===== src/rtl/display_scan_driver_pkg.sv =====
// display_scan_driver_pkg: segment patterns, blanking constants and scan FSM states.
package display_scan_driver_pkg;
    // Active-high {g,f,e,d,c,b,a} for hex digits 0-F.
    localparam logic [6:0] SEG_HEX [16] = '{
        7'h3F, 7'h06, 7'h5B, 7'h4F, 7'h66, 7'h6D, 7'h7D, 7'h07,
        7'h7F, 7'h6F, 7'h77, 7'h7C, 7'h39, 7'h5E, 7'h79, 7'h71
    };
    localparam logic [31:0] ANODO_APAGADO  = '1;
    localparam logic [7:0]  CATODO_APAGADO = 8'hFF;

    typedef enum logic {BLANK, SHOW} estado_t;
endpackage


===== src/rtl/display_scan_driver_hex_a_7seg.sv =====
// hex_a_7seg: nibble plus decimal point to active-low {dp,g,f,e,d,c,b,a}.
module hex_a_7seg
    import display_scan_driver_pkg::*;
(
    input  logic [3:0] nibble,
    input  logic       punto,
    output logic [7:0] catodo
);
    assign catodo = ~{punto, SEG_HEX[nibble]};
endmodule


===== src/rtl/display_scan_driver.sv =====
// display_scan_driver: multiplexed 7-segment scan with inter-digit blanking
// and a frame-synchronous load handshake for tear-free updates.
module display_scan_driver
    import display_scan_driver_pkg::*;
#(
    parameter int CLK_HZ       = 100_000_000,
    parameter int REFRESH_HZ   = 10_000,
    parameter int BLANK_CYCLES = 100,
    parameter int NUM_DIGITS   = 8
) (
    input  logic                          clk,
    input  logic                          rst_n,
    input  logic [4*NUM_DIGITS-1:0]       valor,
    input  logic [NUM_DIGITS-1:0]         puntos,
    input  logic [NUM_DIGITS-1:0]         habilitar,
    input  logic                          cargar,
    output logic                          listo,
    output logic [NUM_DIGITS-1:0]         anodo,
    output logic [7:0]                    catodo,
    output logic [$clog2(NUM_DIGITS)-1:0] digito_actual,
    output logic                          fin_trama
);
    localparam int DIV = CLK_HZ / REFRESH_HZ;
    localparam int PW  = $clog2(DIV);
    localparam int IW  = $clog2(NUM_DIGITS);
    localparam int VW  = 4 * NUM_DIGITS;
    localparam int CW  = VW + 2 * NUM_DIGITS;

    logic [PW-1:0]         presc_q, presc_d, blank_q, blank_d;
    logic [IW-1:0]         digito_q, digito_d;
    estado_t               estado_q, estado_d;
    logic [CW-1:0]         pend_q, pend_d, act_q, act_d;
    logic                  pend_valido_q, pend_valido_d;
    logic [NUM_DIGITS-1:0] anodo_q, anodo_d;
    logic [7:0]            catodo_q, catodo_d, seg;
    logic                  tick, fin;
    logic [VW-1:0]         act_valor;
    logic [NUM_DIGITS-1:0] act_puntos, act_hab;

    assign act_valor  = act_q[CW-1 -: VW];
    assign act_puntos = act_q[2*NUM_DIGITS-1 -: NUM_DIGITS];
    assign act_hab    = act_q[NUM_DIGITS-1:0];

    hex_a_7seg u_hex (
        .nibble (act_valor[{digito_q, 2'b00} +: 4]),
        .punto  (act_puntos[digito_q]),
        .catodo (seg)
    );

    always_comb begin
        tick          = presc_q == PW'(DIV - 1);
        fin           = tick && digito_q == IW'(NUM_DIGITS - 1);
        presc_d       = tick ? '0 : presc_q + 1'b1;
        digito_d      = tick ? (fin ? '0 : digito_q + 1'b1) : digito_q;
        estado_d      = estado_q;
        blank_d       = blank_q;
        pend_d        = pend_q;
        pend_valido_d = pend_valido_q;
        act_d         = act_q;
        if (tick) begin
            estado_d = BLANK;
            blank_d  = '0;
        end else if (estado_q == BLANK) begin
            blank_d  = blank_q + 1'b1;
            estado_d = blank_q == PW'(BLANK_CYCLES - 1) ? SHOW : BLANK;
        end
        // Swap only at the frame boundary so a frame never mixes old and new data.
        if (fin && pend_valido_q) begin
            act_d         = pend_q;
            pend_valido_d = 1'b0;
        end
        if (cargar && !pend_valido_q) begin
            pend_d        = {valor, puntos, habilitar};
            pend_valido_d = 1'b1;
        end
        // Outputs follow the next state so they register in step with it.
        anodo_d  = (estado_d == SHOW && act_hab[digito_q])
                 ? ~({{(NUM_DIGITS-1){1'b0}}, 1'b1} << digito_q)
                 : ANODO_APAGADO[NUM_DIGITS-1:0];
        catodo_d = estado_d == SHOW ? seg : CATODO_APAGADO;
    end

    always_ff @(posedge clk or negedge rst_n) begin
        if (!rst_n) begin
            presc_q       <= '0;
            blank_q       <= '0;
            digito_q      <= '0;
            estado_q      <= BLANK;
            pend_q        <= '0;
            pend_valido_q <= 1'b0;
            act_q         <= '0;
            anodo_q       <= ANODO_APAGADO[NUM_DIGITS-1:0];
            catodo_q      <= CATODO_APAGADO;
        end else begin
            presc_q       <= presc_d;
            blank_q       <= blank_d;
            digito_q      <= digito_d;
            estado_q      <= estado_d;
            pend_q        <= pend_d;
            pend_valido_q <= pend_valido_d;
            act_q         <= act_d;
            anodo_q       <= anodo_d;
            catodo_q      <= catodo_d;
        end
    end

    assign listo         = ~pend_valido_q;
    assign anodo         = anodo_q;
    assign catodo        = catodo_q;
    assign digito_actual = digito_q;
    assign fin_trama     = fin;
endmodule


===== config.mk =====
export PLATFORM = ihp-sg13g2
export DESIGN_NAME = display_scan_driver
export DESIGN_NICKNAME = d
export VERILOG_FILES = /design/src/rtl/display_scan_driver_pkg.sv /design/src/rtl/display_scan_driver_hex_a_7seg.sv /design/src/rtl/display_scan_driver.sv
export SDC_FILE = /design/constraint.sdc
export NUM_CORES = 1
export LEC_CHECK = 0
export BUFFER_PORTS_ARGS = -buffer_cell sg13g2_buf_2
export CAP_MARGIN = 20
export CORE_ASPECT_RATIO = 1.2
export CORE_MARGIN = 22
export CORE_UTILIZATION = 30
export DETAILED_ROUTE_END_ITERATION = 7
export HOLD_SLACK_MARGIN = 0.12
export PLACE_DENSITY_LB_ADDON = 0.15
export SLEW_MARGIN = 15
export SYNTH_ARGS = -nofsm -noshare
export SYNTH_HDL_FRONTEND = slang
export SYNTH_SLANG_ARGS = --single-unit

===== constraint.sdc =====
create_clock -name clk -period 1.2 [get_ports clk]
set_input_delay 0.06 -clock clk [delete_from_list [all_inputs] [get_ports clk]]
set_output_delay 0.06 -clock clk [all_outputs]
set_load 0.01 [all_outputs]

# Yosys cells after proc, flatten, opt, wreduce, memory -nomap -nowiden
# Memory sizes are Yosys's and may differ from the RTL's.
# Index checks and enable logic that the tools add are counted.
# W data, S select, Z words.
[word_totals] register_bits=145 romBits=112 input_bits=51 output_inout_bits=21 wordCells=48 mem_count=1
[classes] addsub=3 n_lt_le_gt_ge=2 eq_ne=4 n_shift=2 mux=17 n_bitwise=4 n_reduce_logical=6
[mem_list] memory="(no name shown)" depth=16 width=7 rd=1 rd_clocked_by_memory_dff=0 write_ports=0 line="display_scan_driver_hex_a_7seg.sv:9" text="assign catodo = ~{punto, SEG_HEX[nibble]};"
[op_table] op="$mux W14" count=3
[op_table] op="$shiftx A32 B6 Y4" count=1
[op_table] op="$add A14 B1 Y14 const B" count=2
[op_table] op="$mux W8" count=2
[op_table] op="$not A8 Y8" count=2
[op_table] op="$eq A14 B14 Y1 const B" count=1
[op_table] op="$eq A14 B7 Y1 const B" count=1
[op_table] op="$mux W7" count=2
[op_table] op="$shl A1 B3 Y8 const A" count=1
[op_table] op="$mux W1" count=7
[op_table] op="$bmux W1 S3" count=2
[op_table] op="$ge A5 B5 Y1 const B" count=1
[op_table] op="$not A4 Y5" count=1
[op_table] op="$logic_and A1 B1 Y1" count=4
[op_table] op="$lt A3 B4 Y1 const B" count=1
[op_table] op="$add A3 B1 Y3 const B" count=1
[op_table] op="$eq A3 B3 Y1 const B" count=1
[op_table] op="$mux W3" count=1
[op_table] op="$ne A2 B1 Y1 const B" count=1
[op_table] op="$reduce_bool A2 Y1" count=1
[op_table] op="$logic_not A1 Y1" count=1
[op_table] op="$not A1 Y1" count=1

# Longest topological paths before layout
# Gate-level depths: netlist of run 1.
[depth] depth_word=7 ltp_mapped=11

# Modules after synthesis
# A second synthesis of run 1 with hierarchy kept.
[hier_totals] hier_cells=479 hier_area_um2=11624.7
[modules_own_cells] mod="display_scan_driver" n_inst=1 cells_per_inst=441 area_per_inst_um2=11174.9
[modules_own_cells] mod="hex_a_7seg" n_inst=1 cells_per_inst=38 area_per_inst_um2=449.9

# Worst setup path after synthesis of run 1
# Ideal clock, no wire load.
[synth_timing] path_type="register to register" from="reg presc_q[1]" to="reg act_q[39]" setup_time_ps=118 arrival_ps=1236 path_slack_ps=-154 path_stages_with_launch=11 n_path_buf=5 cell_sequence="dfrbpq_1 -> and4_1 -> buf_8 -> and4_1 -> and2_1 -> buf_8 -> nand4_1 -> buf_4 -> buf_16 -> buf_16 -> mux2_1"
[synth_between] elab_chain_len=3
[synth_rtl] element="from (decl)" line="display_scan_driver.sv:29" text="logic [PW-1:0] presc_q, presc_d, blank_q, blank_d;"
[synth_rtl] element="from (signal assigned)" line="display_scan_driver.sv:95" text="presc_q <= presc_d;"
[synth_rtl] element="$eq A14 B14 Y1" line="display_scan_driver.sv:51" text="tick = presc_q == PW'(DIV - 1);"
[synth_rtl] element="$logic_and A1 B1 Y1" line="display_scan_driver.sv:52" text="fin = tick && digito_q == IW'(NUM_DIGITS - 1);"
[synth_rtl] element="$logic_and A1 B1 Y1" line="display_scan_driver.sv:68" text="if (fin && pend_valido_q) begin"
[synth_rtl] element="to (signal assigned)" line="display_scan_driver.sv:101" text="act_q <= act_d;"
[synth_rtl] element="to (decl)" line="display_scan_driver.sv:32" text="logic [CW-1:0] pend_q, pend_d, act_q, act_d;"
# Every way passes these cells.
# A chain may end at the register's enable or synchronous reset.

# Final worst setup path of run 1
[layout_timing] from="reg presc_q[1]" to="out fin_trama"
[layout_between] elab_chain_len=2
[layout_rtl] element="$eq A14 B14 Y1" line="display_scan_driver.sv:51"
[layout_rtl] element="$logic_and A1 B1 Y1" line="display_scan_driver.sv:52"
[layout_rtl] element="to (decl)" line="display_scan_driver.sv:21" text="output logic fin_trama"
# Every way passes these cells.

==> results_tabular.tex, run 1 <==
\begin{tabular}{lr}
\hline
Metric & Value \\
\hline
\multicolumn{2}{l}{\textbf{Status}} \\
Status & finished with violations \\
Violations in the final reports & max-fanout violations, negative setup slack \\
\multicolumn{2}{l}{\textbf{Timing}} \\
Hold Fails Final Rpt & 0 \\
Normalized max-slew margin & 89.3\% \\
Slew Limit Fails & 0 \\
Worst Tran Pin Value & 268 ps \\
Number of max-fanout violations in the final report & 1 \\
Post-route worst setup slack & -151 ps \\
Unrepaired setup endpoints after global routing & true \\
Sum of negative setup slack & -6370 ps \\
Final-report setup violation count & 56 \\
Fmax & 0.740 GHz \\
Final critical path time including I/O delays and setup & between 1000 and 1500 ps \\
Worst-case clock skew & 5.40 ps \\
Fin crit share & 113\% \\
\multicolumn{2}{l}{\textbf{Final layout}} \\
Count of nets after finishing & 820 \\
Area taken by flip-flops and latches & 7110 sq um \\
Multi-input gate area in the final layout & 4070 sq um \\
Area growth syn-to-layout & 37.2\% \\
Antenna diode count & 0 \\
Share of cells above drive strength 1 & 27.7\% \\
Fill cell instance count of the final layout & 2,244 \\
\multicolumn{2}{l}{\textbf{Synth}} \\
Post-synth top area share & 61.7\% \\
Post-Synthesis Mean Instance Area & 24.1 sq um \\
Count of synthesis-stage warnings from yosys & 1 \\
Sequential fraction of the synthesis area & 61.7\% \\
Mapped cell area & 11,500 sq um \\
Net Count, Synth & 529 \\
Leading register cell type out of synthesis & sg13g2\_dfrbpq\_1 \\
Number of different library cells in the post-synthesis netlist & 31 \\
Most common library cells after synthesis & sg13g2\_dfrbpq\_1 (145), sg13g2\_mux2\_1 (112), sg13g2\_nor2\_1 (37) \\
Gate count of the mapped netlist & 478 \\
Cell types occupying the most area after synthesis & sg13g2\_dfrbpq\_1 (62\%), sg13g2\_mux2\_1 (18\%), sg13g2\_nor2\_1 (2.3\%), sg13g2\_xnor2\_1 (2.1\%), sg13g2\_xor2\_1 (1.5\%) \\
Most used standard cell by instance count after synthesis & sg13g2\_dfrbpq\_1 \\
Number of synthesized register bits & 145 \\
Biggest area consumer among synthesized cells & sg13g2\_dfrbpq\_1 \\
\multicolumn{2}{l}{\textbf{Route}} \\
Final Routed Wirelength & 21,300 um \\
Violation count after the first detailed-routing iteration & 151 \\
Routed length per placed instance & 27.2 um \\
DRC violations left & 0 \\
Total vias in the final route & roughly 4,300 \\
Pre-Repair DR Iteration Count & 4 \\
Post-DR vias/cell & 5.52 \\
Count of nets left with antenna violations after detail routing & 0 \\
\multicolumn{2}{l}{\textbf{Floorplanning}} \\
Number of well taps & 0 \\
Floorplan die height & 259 um \\
Core footprint & 37,800 sq um \\
Die X-Extent & 223 um \\
Starting Density & 30.4\% \\
I/O pins & slightly above 70 \\
Placement row count & 56 \\
Full die area & 57,600 sq um \\
\multicolumn{2}{l}{\textbf{CTS}} \\
H-tree levels & 5 \\
Cell at the root of the clock tree & sg13g2\_buf\_8 \\
Clock latency reported for the late side of the worst-skew pair & 370 ps \\
Clock slew at the register clock pins of the worst setup and hold paths & approximately 30 ps \\
Total clock buffers created by CTS & $\sim$50 \\
Longest Clk Path Bufs & 3 \\
CTS tree & done \\
Number of sinks on the clock net & $\sim$150 \\
\multicolumn{2}{l}{\textbf{Run}} \\
Max Cap Violations & 0 \\
\multicolumn{2}{l}{\textbf{Global routing}} \\
Overall routing resource usage & 5.14\% \\
Maximum number of pins on one net before global-route repair & 17 \\
Number of antenna violations at the first check in global routing & 0 \\
Total congestion overflow & 0 \\
First-pass GRT wire length & approximately 33,000 um \\
Via count of the first global-routing pass & 4,942 \\
\multicolumn{2}{l}{\textbf{Critical path}} \\
Arrival time of the worst setup path & 1290 ps \\
Start-to-end type of the worst setup path & flop to output pin \\
Startpoint kind of the worst setup timing path & flop \\
Type of element capturing the critical path & output pin \\
Worst-path fanout max & 2 \\
Worst EP required & 1140 ps \\
\multicolumn{2}{l}{\textbf{Worst hold path}} \\
Path category of the worst min-delay check & primary input to flop \\
\multicolumn{2}{l}{\textbf{Placed design}} \\
Port Buffers & 71 \\
Post-Place Worst Slack & -111 ps \\
DPL Wire Length & 15,800 um \\
Gpl congestion & 0.502 \\
\multicolumn{2}{l}{\textbf{Power and ir drop}} \\
Static leakage & 1500 nW \\
Pwr Density & $\sim$810 nW/um\^{}2 \\
Maximum vdd drop & 8510 uV \\
\hline
\end{tabular}
-- final timing paths --
path                                       from                        end  slack [ps]  cells past startpoint
max                        presc_q[1]$_DFF_PN0_                  fin_trama        -150                      6
min                                      cargar  pend_valido_q$_DFFE_PN0P_         230                      4
max reg2reg                presc_q[1]$_DFF_PN0_      act_q[10]$_DFFE_PN0P_        -140                      8
min reg2reg                act_q[3]$_DFFE_PN0P_         anodo[3]$_DFF_PN1_         280                      1
max in group asynchronous                 rst_n      presc_q[11]$_DFF_PN0_         280                      5
min in group asynchronous                 rst_n      act_q[37]$_DFFE_PN0P_         480                      4
-- registers in the layout, summed over array words and instances (netlist names) --
name	cells
catodo	8
act_q	48
pend_q	48
estado_q	1
presc_q	14
blank_q	14
pend_valido_q	1
anodo	8
digito_actual	3
-- repair_timing --
item	CTS	global route
pin swaps	14	28
hold buffers	50	0
setup buffers	15	17
endpoints found under the hold margin	52	0
resized for setup	34	36
setup endpoints to repair	66	82
-- area by class of cell --
type                            count  area share, %
Clock buffer                       49           9.53
Clock inverter                     15          0.517
Inverter                           27           1.01
Multi-Input combinational cell    281           25.8
Sequential cell                   145           45.0
Timing Repair Buffer              265           18.1
-- cells in the final DEF (no fill, tap or decap), types with 8 or more instances in the layout --
cell type               n
sg13g2_dfrbpq_1       140
sg13g2_mux2_1         112
sg13g2_buf_1           97
sg13g2_buf_2           93
sg13g2_dlygate4sd3_1   50
sg13g2_buf_8           48
sg13g2_inv_1           39
sg13g2_nor2_1          27
sg13g2_xnor2_1         17
sg13g2_buf_16          16
sg13g2_nand2_1         15
sg13g2_xor2_1          12
sg13g2_nor2_2          10
sg13g2_buf_4           10
sg13g2_nor4_2           9
sg13g2_and4_1           9
sg13g2_nor3_1           8
-- critical path, cell delays in order, from the launching register on --
cell and delay (ps):
sg13g2_dfrbpq_1 180, sg13g2_and4_1 170, sg13g2_and4_1 140, sg13g2_and2_2 120, sg13g2_buf_8 70, sg13g2_and3_2 160
sg13g2_buf_8 90
-- logic make-up (layout without fill, tap and decap cells) --
logic type	count (synthesis)	count (layout)	share of synthesized area, %
buffers and inverters	52	356	4.72
and+or+nand+nor	121	121	9.64
muxes	115	115	18.7
AOI/OAI and AO/OA	16	16	1.59
xor gates and xnor gates	29	29	3.66
DFF	145	145	61.7
-- where the power goes --
group / switching, mW / total (mW) / internal (mW)
registers: 0.0674 / 6.79 / 6.72
logic: 0.110 / 0.340 / 0.230
clock network: 1.70 / 5.69 / 3.99
total: 1.88 / 12.8 / 10.9
-- routing by layer --
layer	GRT usage, %	wire, um	vias to the layer above	share of wire, %
Metal1	-	-	2370	-
Metal2	12.6	11700	1915	55
Metal3	8.40	9380	32	44
Metal4	0	244	0	1.1
Metal5	0	0	-	0
-- through the flow --
| step | power (mW) | util, % | hold WS (ps) | instance area, sq um | std cells |
|---|---|---|---|---|---|
| 6_report | 12.8 | 41.8 | 234 | 15800 | 782 |
| 5_1_grt | 13.2 | 41.8 | 208 | 15800 | 782 |
| 4_1_cts | 12.9 | 41.1 | 202 | 15500 | 767 |
| 3_5_place_dp | 7.09 | 34.0 | 243 | 12800 | 638 |
| 3_3_place_gp | 7.09 | 33.9 | 246 | 12800 | 636 |
| 2_1_floorplan | 6.90 | - | 157 | 11600 | 478 |
Note: power is estimated with default switching activity, not from simulation.
==> run 2, diff against run 1 <==
--- a/config.mk
+++ b/config.mk
@@ -16,4 +16,5 @@
 export SLEW_MARGIN = 15
 export SYNTH_ARGS = -nofsm -noshare
 export SYNTH_HDL_FRONTEND = slang
+export SYNTH_HIERARCHICAL = 1
 export SYNTH_SLANG_ARGS = --single-unit
==> results_tabular.tex, run 2 <==
\begin{tabular}{lr}
\hline
Metric & Value \\
\hline
\multicolumn{2}{l}{\textbf{Route}} \\
Total vias in the final route & 4,255 (-1.4\%) \\
Pre-Repair DR Iteration Count & 4 (unchanged) \\
DRC violations left & 0 (unchanged) \\
Violation count after the first detailed-routing iteration & 105 (-30\%) \\
Routed length per placed instance & 28.6 um (+5.1\%) \\
Final Routed Wirelength & 21,500 um (+0.79\%) \\
Count of nets left with antenna violations after detail routing & 0 (unchanged) \\
Post-DR vias/cell & 5.67 (+2.8\%) \\
\multicolumn{2}{l}{\textbf{Synth}} \\
Most common library cells after synthesis & sg13g2\_dfrbpq\_1 (145), sg13g2\_mux2\_1 (102), sg13g2\_inv\_1 (32) \\
Number of different library cells in the post-synthesis netlist & 32 (+3.2\%) \\
Net Count, Synth & 530 (+0.19\%) \\
Sequential fraction of the synthesis area & 61.1\% (-0.64 points) \\
Gate count of the mapped netlist & 479 (+0.21\%) \\
Leading register cell type out of synthesis & sg13g2\_dfrbpq\_1 \\
Mapped cell area & 11,600 sq um (+1.0\%) \\
Cell types occupying the most area after synthesis & sg13g2\_dfrbpq\_1 (61\%), sg13g2\_mux2\_1 (16\%), sg13g2\_mux4\_1 (3.3\%), sg13g2\_xnor2\_1 (2.4\%), sg13g2\_buf\_16 (2.0\%) \\
Count of synthesis-stage warnings from yosys & 4 (+3) \\
Post-Synthesis Mean Instance Area & 24.3 sq um (+0.83\%) \\
Biggest area consumer among synthesized cells & sg13g2\_dfrbpq\_1 \\
Number of synthesized register bits & 145 (unchanged) \\
Most used standard cell by instance count after synthesis & sg13g2\_dfrbpq\_1 \\
Post-synth top area share & 61.1\% (-0.64 points) \\
\multicolumn{2}{l}{\textbf{Timing}} \\
Worst Tran Pin Value & 285 ps (+16.9 ps) \\
Fin crit share & 116\% (+3.6 points) \\
Unrepaired setup endpoints after global routing & true \\
Fmax & 0.717 GHz (-3.1\%) \\
Slew Limit Fails & 0 (unchanged) \\
Hold Fails Final Rpt & 0 (unchanged) \\
Final-report setup violation count & 52 (-7.1\%) \\
Post-route worst setup slack & -194 ps (-42.6 ps) \\
Sum of negative setup slack & -3510 ps (+2860 ps) \\
Final critical path time including I/O delays and setup & 1390 ps (+42.7 ps) \\
Number of max-fanout violations in the final report & 1 (unchanged) \\
Worst-case clock skew & 9.00 ps (+3.60 ps) \\
Normalized max-slew margin & 88.6\% (-0.67 points) \\
\multicolumn{2}{l}{\textbf{Floorplanning}} \\
Core footprint & 38,000 sq um (+0.54\%) \\
Die X-Extent & 224 um (+0.42\%) \\
Full die area & 58,100 sq um (+0.85\%) \\
Placement row count & 56 (unchanged) \\
I/O pins & 72 (unchanged) \\
Floorplan die height & 260 um (+0.43\%) \\
Number of well taps & 0 (unchanged) \\
Starting Density & 30.6\% (+0.15 points) \\
\multicolumn{2}{l}{\textbf{Power and ir drop}} \\
Internal & 10.8 mW (-1.6\%) \\
Pwr Density & 795 nW/um\^{}2 (-2.1\%) \\
Logic pwr share & 2.3\% (-0.4 points) \\
Static leakage & 1520 nW (+1.3\%) \\
Sw frac & 14.5\% (-0.16 points) \\
Maximum vdd drop & 10,800 uV (+26\%) \\
Power dissipated by switching net loads & 1.83 mW (-2.8\%) \\
Relative contribution of the clock network to total power & 45.1\% (+0.7 points) \\
Sequential fraction of design power & 52.6\% (-0.4 points) \\
\multicolumn{2}{l}{\textbf{Critical path}} \\
Launch instance of the worst register-to-register path & digito\_actual[1]\$\_DFFE\_PN0P\_ \\
Start-to-end type of the worst setup path & flop to output pin \\
R2R Setup Slk & -90 ps (+50 ps) \\
Register-to-Register Path Depth & 8 (unchanged) \\
Worst-path fanout max & 2 (unchanged) \\
Critical-path top delay cell & sg13g2\_dfrbpq\_1 \\
Crit path largest cell delay & 170 ps (about the same) \\
Cell occurring most often along the worst timing path & sg13g2\_buf\_2 \\
Arrival time of the worst setup path & 1330 ps (+40 ps) \\
Startpoint kind of the worst setup timing path & flop \\
Type of element capturing the critical path & output pin \\
CP endpoint & fin\_trama \\
Worst EP required & 1140 ps (about the same) \\
Crit path from & presc\_q[6]\$\_DFF\_PN0\_ \\
Worst flop-to-flop path endpoint & catodo[6]\$\_DFF\_PN1\_ \\
Chain of cells forming the critical path & or3\_1 -> nor4\_2 -> buf\_2 -> and2\_2 -> and4\_1 -> buf\_2 \\
\multicolumn{2}{l}{\textbf{Final layout}} \\
Regs by FF count & act\_q x48, pend\_q x48 \\
Multi-input gate area in the final layout & 3960 sq um (-2.8\%) \\
Count of nets after finishing & 788 (-3.9\%) \\
Fill cell instance count of the final layout & 2,252 (+0.36\%) \\
Area taken by flip-flops and latches & 7110 sq um (about the same) \\
Share of cells above drive strength 1 & 26.4\% (-1.3 points) \\
Area growth syn-to-layout & 36.2\% \\
Fin area & 15,800 sq um (+0.25\%) \\
Highest-count cells in the layout ignoring fill and taps & sg13g2\_dfrbpq\_1 (142), sg13g2\_mux2\_1 (98), sg13g2\_buf\_2 (93), sg13g2\_buf\_1 (61), sg13g2\_buf\_8 (54) \\
Antenna diode count & 0 (unchanged) \\
Leading cell type in the layout, fill and taps excluded & sg13g2\_dfrbpq\_1 \\
\multicolumn{2}{l}{\textbf{Placed design}} \\
Gpl congestion & 0.512 (+2.0\%) \\
Port Buffers & 71 (unchanged) \\
Placed cell areas & 12,900 sq um (+0.42\%) \\
DPL Wire Length & 16,000 um (+1.5\%) \\
\multicolumn{2}{l}{\textbf{Status}} \\
Status & finished with violations \\
Violations in the final reports & max-fanout violations, negative setup slack \\
\multicolumn{2}{l}{\textbf{CTS}} \\
Clock slew at the register clock pins of the worst setup and hold paths & 20 ps (about the same) \\
Cell at the root of the clock tree & sg13g2\_buf\_8 \\
Clock latency reported for the late side of the worst-skew pair & 370 ps (about the same) \\
H-tree levels & 5 (unchanged) \\
Longest Clk Path Bufs & 3 (unchanged) \\
Total clock buffers created by CTS & 49 (unchanged) \\
CTS tree & done \\
Number of sinks on the clock net & 145 (unchanged) \\
\multicolumn{2}{l}{\textbf{Worst hold path}} \\
Path category of the worst min-delay check & primary input to flop \\
\multicolumn{2}{l}{\textbf{Global routing}} \\
Overall routing resource usage & 4.99\% (-0.15 points) \\
Number of antenna violations at the first check in global routing & 0 (unchanged) \\
Maximum number of pins on one net before global-route repair & 17 (unchanged) \\
First-pass GRT wire length & 33,200 um (+0.46\%) \\
Total congestion overflow & 0 (unchanged) \\
Via count of the first global-routing pass & 4,850 (-1.9\%) \\
\multicolumn{2}{l}{\textbf{Run}} \\
Max Cap Violations & 0 (unchanged) \\
\hline
\end{tabular}
==> run 2: timing repair <==
item / CTS / global route
setup buffers: 10 / 8
endpoints found under the hold margin: 52 / 0
gates resized for setup: 28 / 25
hold buffers: 50 / 0
pin swaps: 8 / 14
endpoints found under the setup margin: 12 / 80
==> run 2: through the flow <==
| step | setup slack, ps | total power [mW] | utilization (%) | hold slack (ps) | std cells |
|---|---|---|---|---|---|
| after global placement | -73.2 | 6.86 | 33.9 | 248 | 621 |
| after floorplan | -6.53 | 6.70 | - | 157 | 479 |
| after CTS | -257 | 12.7 | 40.8 | 212 | 746 |
| final | -194 | 12.6 | 41.7 | 244 | 750 |
| after global routing | -286 | 12.9 | 41.7 | 207 | 750 |
| after detailed placement | -153 | 6.87 | 33.9 | 249 | 623 |
==> run 2: final cells by class <==
cell class	count	share of cell area, %
clock buffer	49	9.50
inverter	32	1.11
clock inverter	15	0.516
timing repair buffer	236	19.0
multi-input combinational	273	25.0
sequential	145	44.9
==> run 2: how the worst min path moves through the flow <==
stage / startpoint / end / slack (ps) / cells past startpoint
floorplan: rst_n / act_q[0]$_DFFE_PN0P_ / 160 / 0
global placement: puntos[4] / pend_q[12]$_DFFE_PN0P_ / 250 / 2
detailed placement: puntos[5] / pend_q[13]$_DFFE_PN0P_ / 250 / 2
CTS: puntos[5] / pend_q[13]$_DFFE_PN0P_ / 210 / 3
global route: puntos[4] / pend_q[12]$_DFFE_PN0P_ / 210 / 3
finish: puntos[6] / pend_q[14]$_DFFE_PN0P_ / 240 / 3
==> run 2: routing by layer <==
| metal | routed length [um] | up-vias | GRT usage (%) | part of all wire, % |
|---|---|---|---|---|
| Metal2 | 11400 | 1904 | 11.7 | 53 |
| Metal3 | 10000 | 16 | 8.57 | 47 |
| Metal5 | 0 | - | 0 | 0 |
| Metal1 | - | 2335 | - | - |
| Metal4 | 37 | 0 | 0 | 0.17 |
==> run 2: power by group through the flow <==
stage | Clock (mW) | Sequential (mW) | Combinational (mW)
final | 5.68 | 6.62 | 0.286
after floorplan | 0 | 6.66 | 0.0395
after global placement | 0 | 6.67 | 0.187
after global routing | 6.00 | 6.63 | 0.312
after CTS | 5.77 | 6.62 | 0.292
after detailed placement | 0 | 6.67 | 0.192
==> run 2: worst max-delay path, delay by kind of cell (launching register included) <==
kind          cells  cell delay (ps)
buf+inv           2              230
flops             1              170
simple gates      4              570
==> run 2: cells by family (layout without fill, tap and decap cells) <==
logic type	Yosys count	after routing	synth area share, %
xor gates and xnor gates	23	23	2.87
and+or+nand+nor	111	111	9.10
buffers and inverters	61	332	5.40
DFF	145	145	61.1
muxes	112	112	19.2
AOI/OAI and AO/OA	27	27	2.32
==> run 3, diff against run 2 <==
--- a/config.mk
+++ b/config.mk
@@ -11,7 +11,7 @@
 export CORE_MARGIN = 22
 export CORE_UTILIZATION = 30
 export DETAILED_ROUTE_END_ITERATION = 7
-export HOLD_SLACK_MARGIN = 0.12
+export MAX_ROUTING_LAYER = Metal4
 export PLACE_DENSITY_LB_ADDON = 0.15
 export SLEW_MARGIN = 15
 export SYNTH_ARGS = -nofsm -noshare
==> results_tabular.tex, run 3 (synthesized netlist as in run 2, its figures left out) <==
\begin{tabular}{lr}
\hline
Metric & Value \\
\hline
\multicolumn{2}{l}{\textbf{Critical path}} \\
Arrival time of the worst setup path & 1310 ps (-20 ps) \\
Start-to-end type of the worst setup path & flop to output pin \\
Worst-path fanout max & 2 (unchanged) \\
Type of element capturing the critical path & output pin \\
Startpoint kind of the worst setup timing path & flop \\
Worst EP required & 1140 ps (about the same) \\
\multicolumn{2}{l}{\textbf{Timing}} \\
Final-report setup violation count & 50 (-3.8\%) \\
Worst Tran Pin Value & 283 ps (-1.70 ps) \\
Unrepaired setup endpoints after global routing & true \\
Sum of negative setup slack & -3300 ps (+212 ps) \\
Worst-case clock skew & 8.09 ps (-0.904 ps) \\
Final critical path time including I/O delays and setup & 1370 ps (-18.9 ps) \\
Worst slack on hold paths & 242 ps (-1.30 ps) \\
Number of max-fanout violations in the final report & 1 (unchanged) \\
Slew Limit Fails & 0 (unchanged) \\
Fmax & 0.727 GHz (+1.4\%) \\
Normalized max-slew margin & 88.7\% (about the same) \\
Hold Fails Final Rpt & 0 (unchanged) \\
Fin crit share & 115\% (-1.6 points) \\
Post-route worst setup slack & -175 ps (+18.9 ps) \\
\multicolumn{2}{l}{\textbf{Placed design}} \\
Port Buffers & 71 (unchanged) \\
DPL Wire Length & 16,000 um (unchanged) \\
Gpl congestion & 0.634 (+24\%) \\
Placed cell areas & 12,900 sq um (unchanged) \\
\multicolumn{2}{l}{\textbf{Worst hold path}} \\
Path category of the worst min-delay check & primary input to flop \\
\multicolumn{2}{l}{\textbf{CTS}} \\
CTS tree & done \\
Longest Clk Path Bufs & 3 (unchanged) \\
Clock latency reported for the late side of the worst-skew pair & 370 ps (about the same) \\
Total clock buffers created by CTS & 49 (unchanged) \\
Cell at the root of the clock tree & sg13g2\_buf\_8 \\
Number of sinks on the clock net & 145 (unchanged) \\
H-tree levels & 5 (unchanged) \\
Clock slew at the register clock pins of the worst setup and hold paths & 20 ps (about the same) \\
\multicolumn{2}{l}{\textbf{Floorplanning}} \\
Floorplan die height & 260 um (unchanged) \\
Placement row count & 56 (unchanged) \\
Number of well taps & 0 (unchanged) \\
Full die area & 58,100 sq um (unchanged) \\
Die X-Extent & 224 um (unchanged) \\
Core footprint & 38,000 sq um (unchanged) \\
I/O pins & 72 (unchanged) \\
Starting Density & 30.6\% (unchanged) \\
\multicolumn{2}{l}{\textbf{Global routing}} \\
Layer carrying the most global-route usage & Metal2 \\
Via count of the first global-routing pass & 4,889 (+0.80\%) \\
Total congestion overflow & 0 (unchanged) \\
Global-route Metal3 utilization & 8.58\% (about the same) \\
Overall routing resource usage & 6.93\% (+1.9 points) \\
Number of antenna violations at the first check in global routing & 0 (unchanged) \\
First-pass GRT wire length & 33,400 um (+0.45\%) \\
Global-route track usage on Metal2 & 11.7\% (+0.068 points) \\
Maximum number of pins on one net before global-route repair & 17 (unchanged) \\
Global-route Metal4 utilization & 0\% (unchanged) \\
\multicolumn{2}{l}{\textbf{Route}} \\
Violation count after the first detailed-routing iteration & 120 (+14\%) \\
Post-DR vias/cell & 5.69 (+0.34\%) \\
Final Routed Wirelength & 21,500 um (about the same) \\
Pre-Repair DR Iteration Count & 4 (unchanged) \\
Count of nets left with antenna violations after detail routing & 0 (unchanged) \\
Detailed-routed wire length on Metal3 & 10,000 um (+0.32\%) \\
Total vias in the final route & 4,281 (+0.61\%) \\
Routed length per placed instance & 28.6 um (-0.19\%) \\
DRC violations left & 0 (unchanged) \\
Metal2 Wirelength & 11,300 um (-1.1\%) \\
Metal4 WL & 144 um (+290\%) \\
\multicolumn{2}{l}{\textbf{Status}} \\
Status & finished with violations \\
Violations in the final reports & max-fanout violations, negative setup slack \\
\multicolumn{2}{l}{\textbf{Final layout}} \\
Antenna diode count & 0 (unchanged) \\
Share of cells above drive strength 1 & 26.5\% (+0.063 points) \\
Count of nets after finishing & 790 (+0.25\%) \\
Highest-count cells in the layout ignoring fill and taps & sg13g2\_dfrbpq\_1 (142), sg13g2\_mux2\_1 (98), sg13g2\_buf\_2 (93), sg13g2\_buf\_1 (62), sg13g2\_buf\_8 (53) \\
Area growth syn-to-layout & 36.3\% (about the same) \\
Fin area & 15,800 sq um (about the same) \\
Leading cell type in the layout, fill and taps excluded & sg13g2\_dfrbpq\_1 \\
Layout Utilization & 41.7\% (about the same) \\
Regs by FF count & act\_q x48, pend\_q x48 \\
Fill cell instance count of the final layout & 2,252 (unchanged) \\
\multicolumn{2}{l}{\textbf{Power and ir drop}} \\
Pwr Density & 795 nW/um\^{}2 (about the same) \\
Maximum vdd drop & 10,800 uV (+0.16\%) \\
Overall power & 12.6 mW (about the same) \\
Static leakage & 1520 nW (about the same) \\
\multicolumn{2}{l}{\textbf{Run}} \\
Max Cap Violations & 0 (unchanged) \\
\hline
\end{tabular}
-- run 3: changes by cell type in the layout (fill, tap and decap cells not counted), sizes merged --
cell,before,now
buf,235,237
-- run 3: per-layer routing --
metal   part of all wire [%]  vias to the layer above
Metal1                     -                     2338
Metal2                    53                     1920
Metal3                    47                       23
Metal4                  0.67                        0
Metal5                     0                        -
-- run 3: final timing paths --
| kind | from | endpoint | slack [ps] | cells after the start |
|---|---|---|---|---|
| min in group asynchronous | rst_n | pend_q[17]$_DFFE_PN0P_ | 350 | 2 |
| setup / recovery | presc_q[6]$_DFF_PN0_ | fin_trama | -170 | 6 |
| max in group asynchronous | rst_n | blank_q[6]$_DFFE_PN0P_ | 190 | 6 |
| hold / removal | puntos[6] | pend_q[14]$_DFFE_PN0P_ | 240 | 3 |
| hold reg to reg | presc_q[12]$_DFF_PN0_ | presc_q[12]$_DFF_PN0_ | 280 | 1 |
| setup reg to reg | digito_actual[1]$_DFFE_PN0P_ | catodo[6]$_DFF_PN1_ | -100 | 8 |
-- run 3: area by class of cell --
type	count	area [sq um]	area share, %
clock buffer	49	1500	9.49
clock inverter	15	81.6	0.515
inverter	32	176	1.11
multi-input combinational	273	3960	25.0
sequential	145	7110	44.9
timing repair buffer	238	3020	19.0
-- run 3: critical path, stage by stage, from the launching register on --
cell             delay, ps
sg13g2_dfrbpq_1        170
sg13g2_or3_1           160
sg13g2_nor4_2          140
sg13g2_buf_2           120
sg13g2_and2_2          100
sg13g2_and4_1          160
sg13g2_buf_2           100
-- run 3: report_power, final --
group | total [mW] | switching (mW) | internal, mW
combinational | 0.286 | 0.102 | 0.184
clock | 5.69 | 1.70 | 3.98
sequential | 6.62 | 0.0299 | 6.59
-- run 3: repair_timing --
item / in CTS / in global routing
pin swaps: 8 / 14
gates resized for setup: 28 / 26
hold buffers: 50 / 0
endpoints found under the setup margin: 12 / 81
setup buffers: 10 / 10
endpoints found under the hold margin: 52 / 0
-- run 3: through the flow --
stage / setup slack [ps] / cells
global route: -284 / 752
CTS: -257 / 746
floorplan: -6.53 / 479
finish: -175 / 752
detailed placement: -153 / 623
global placement: -73.2 / 621
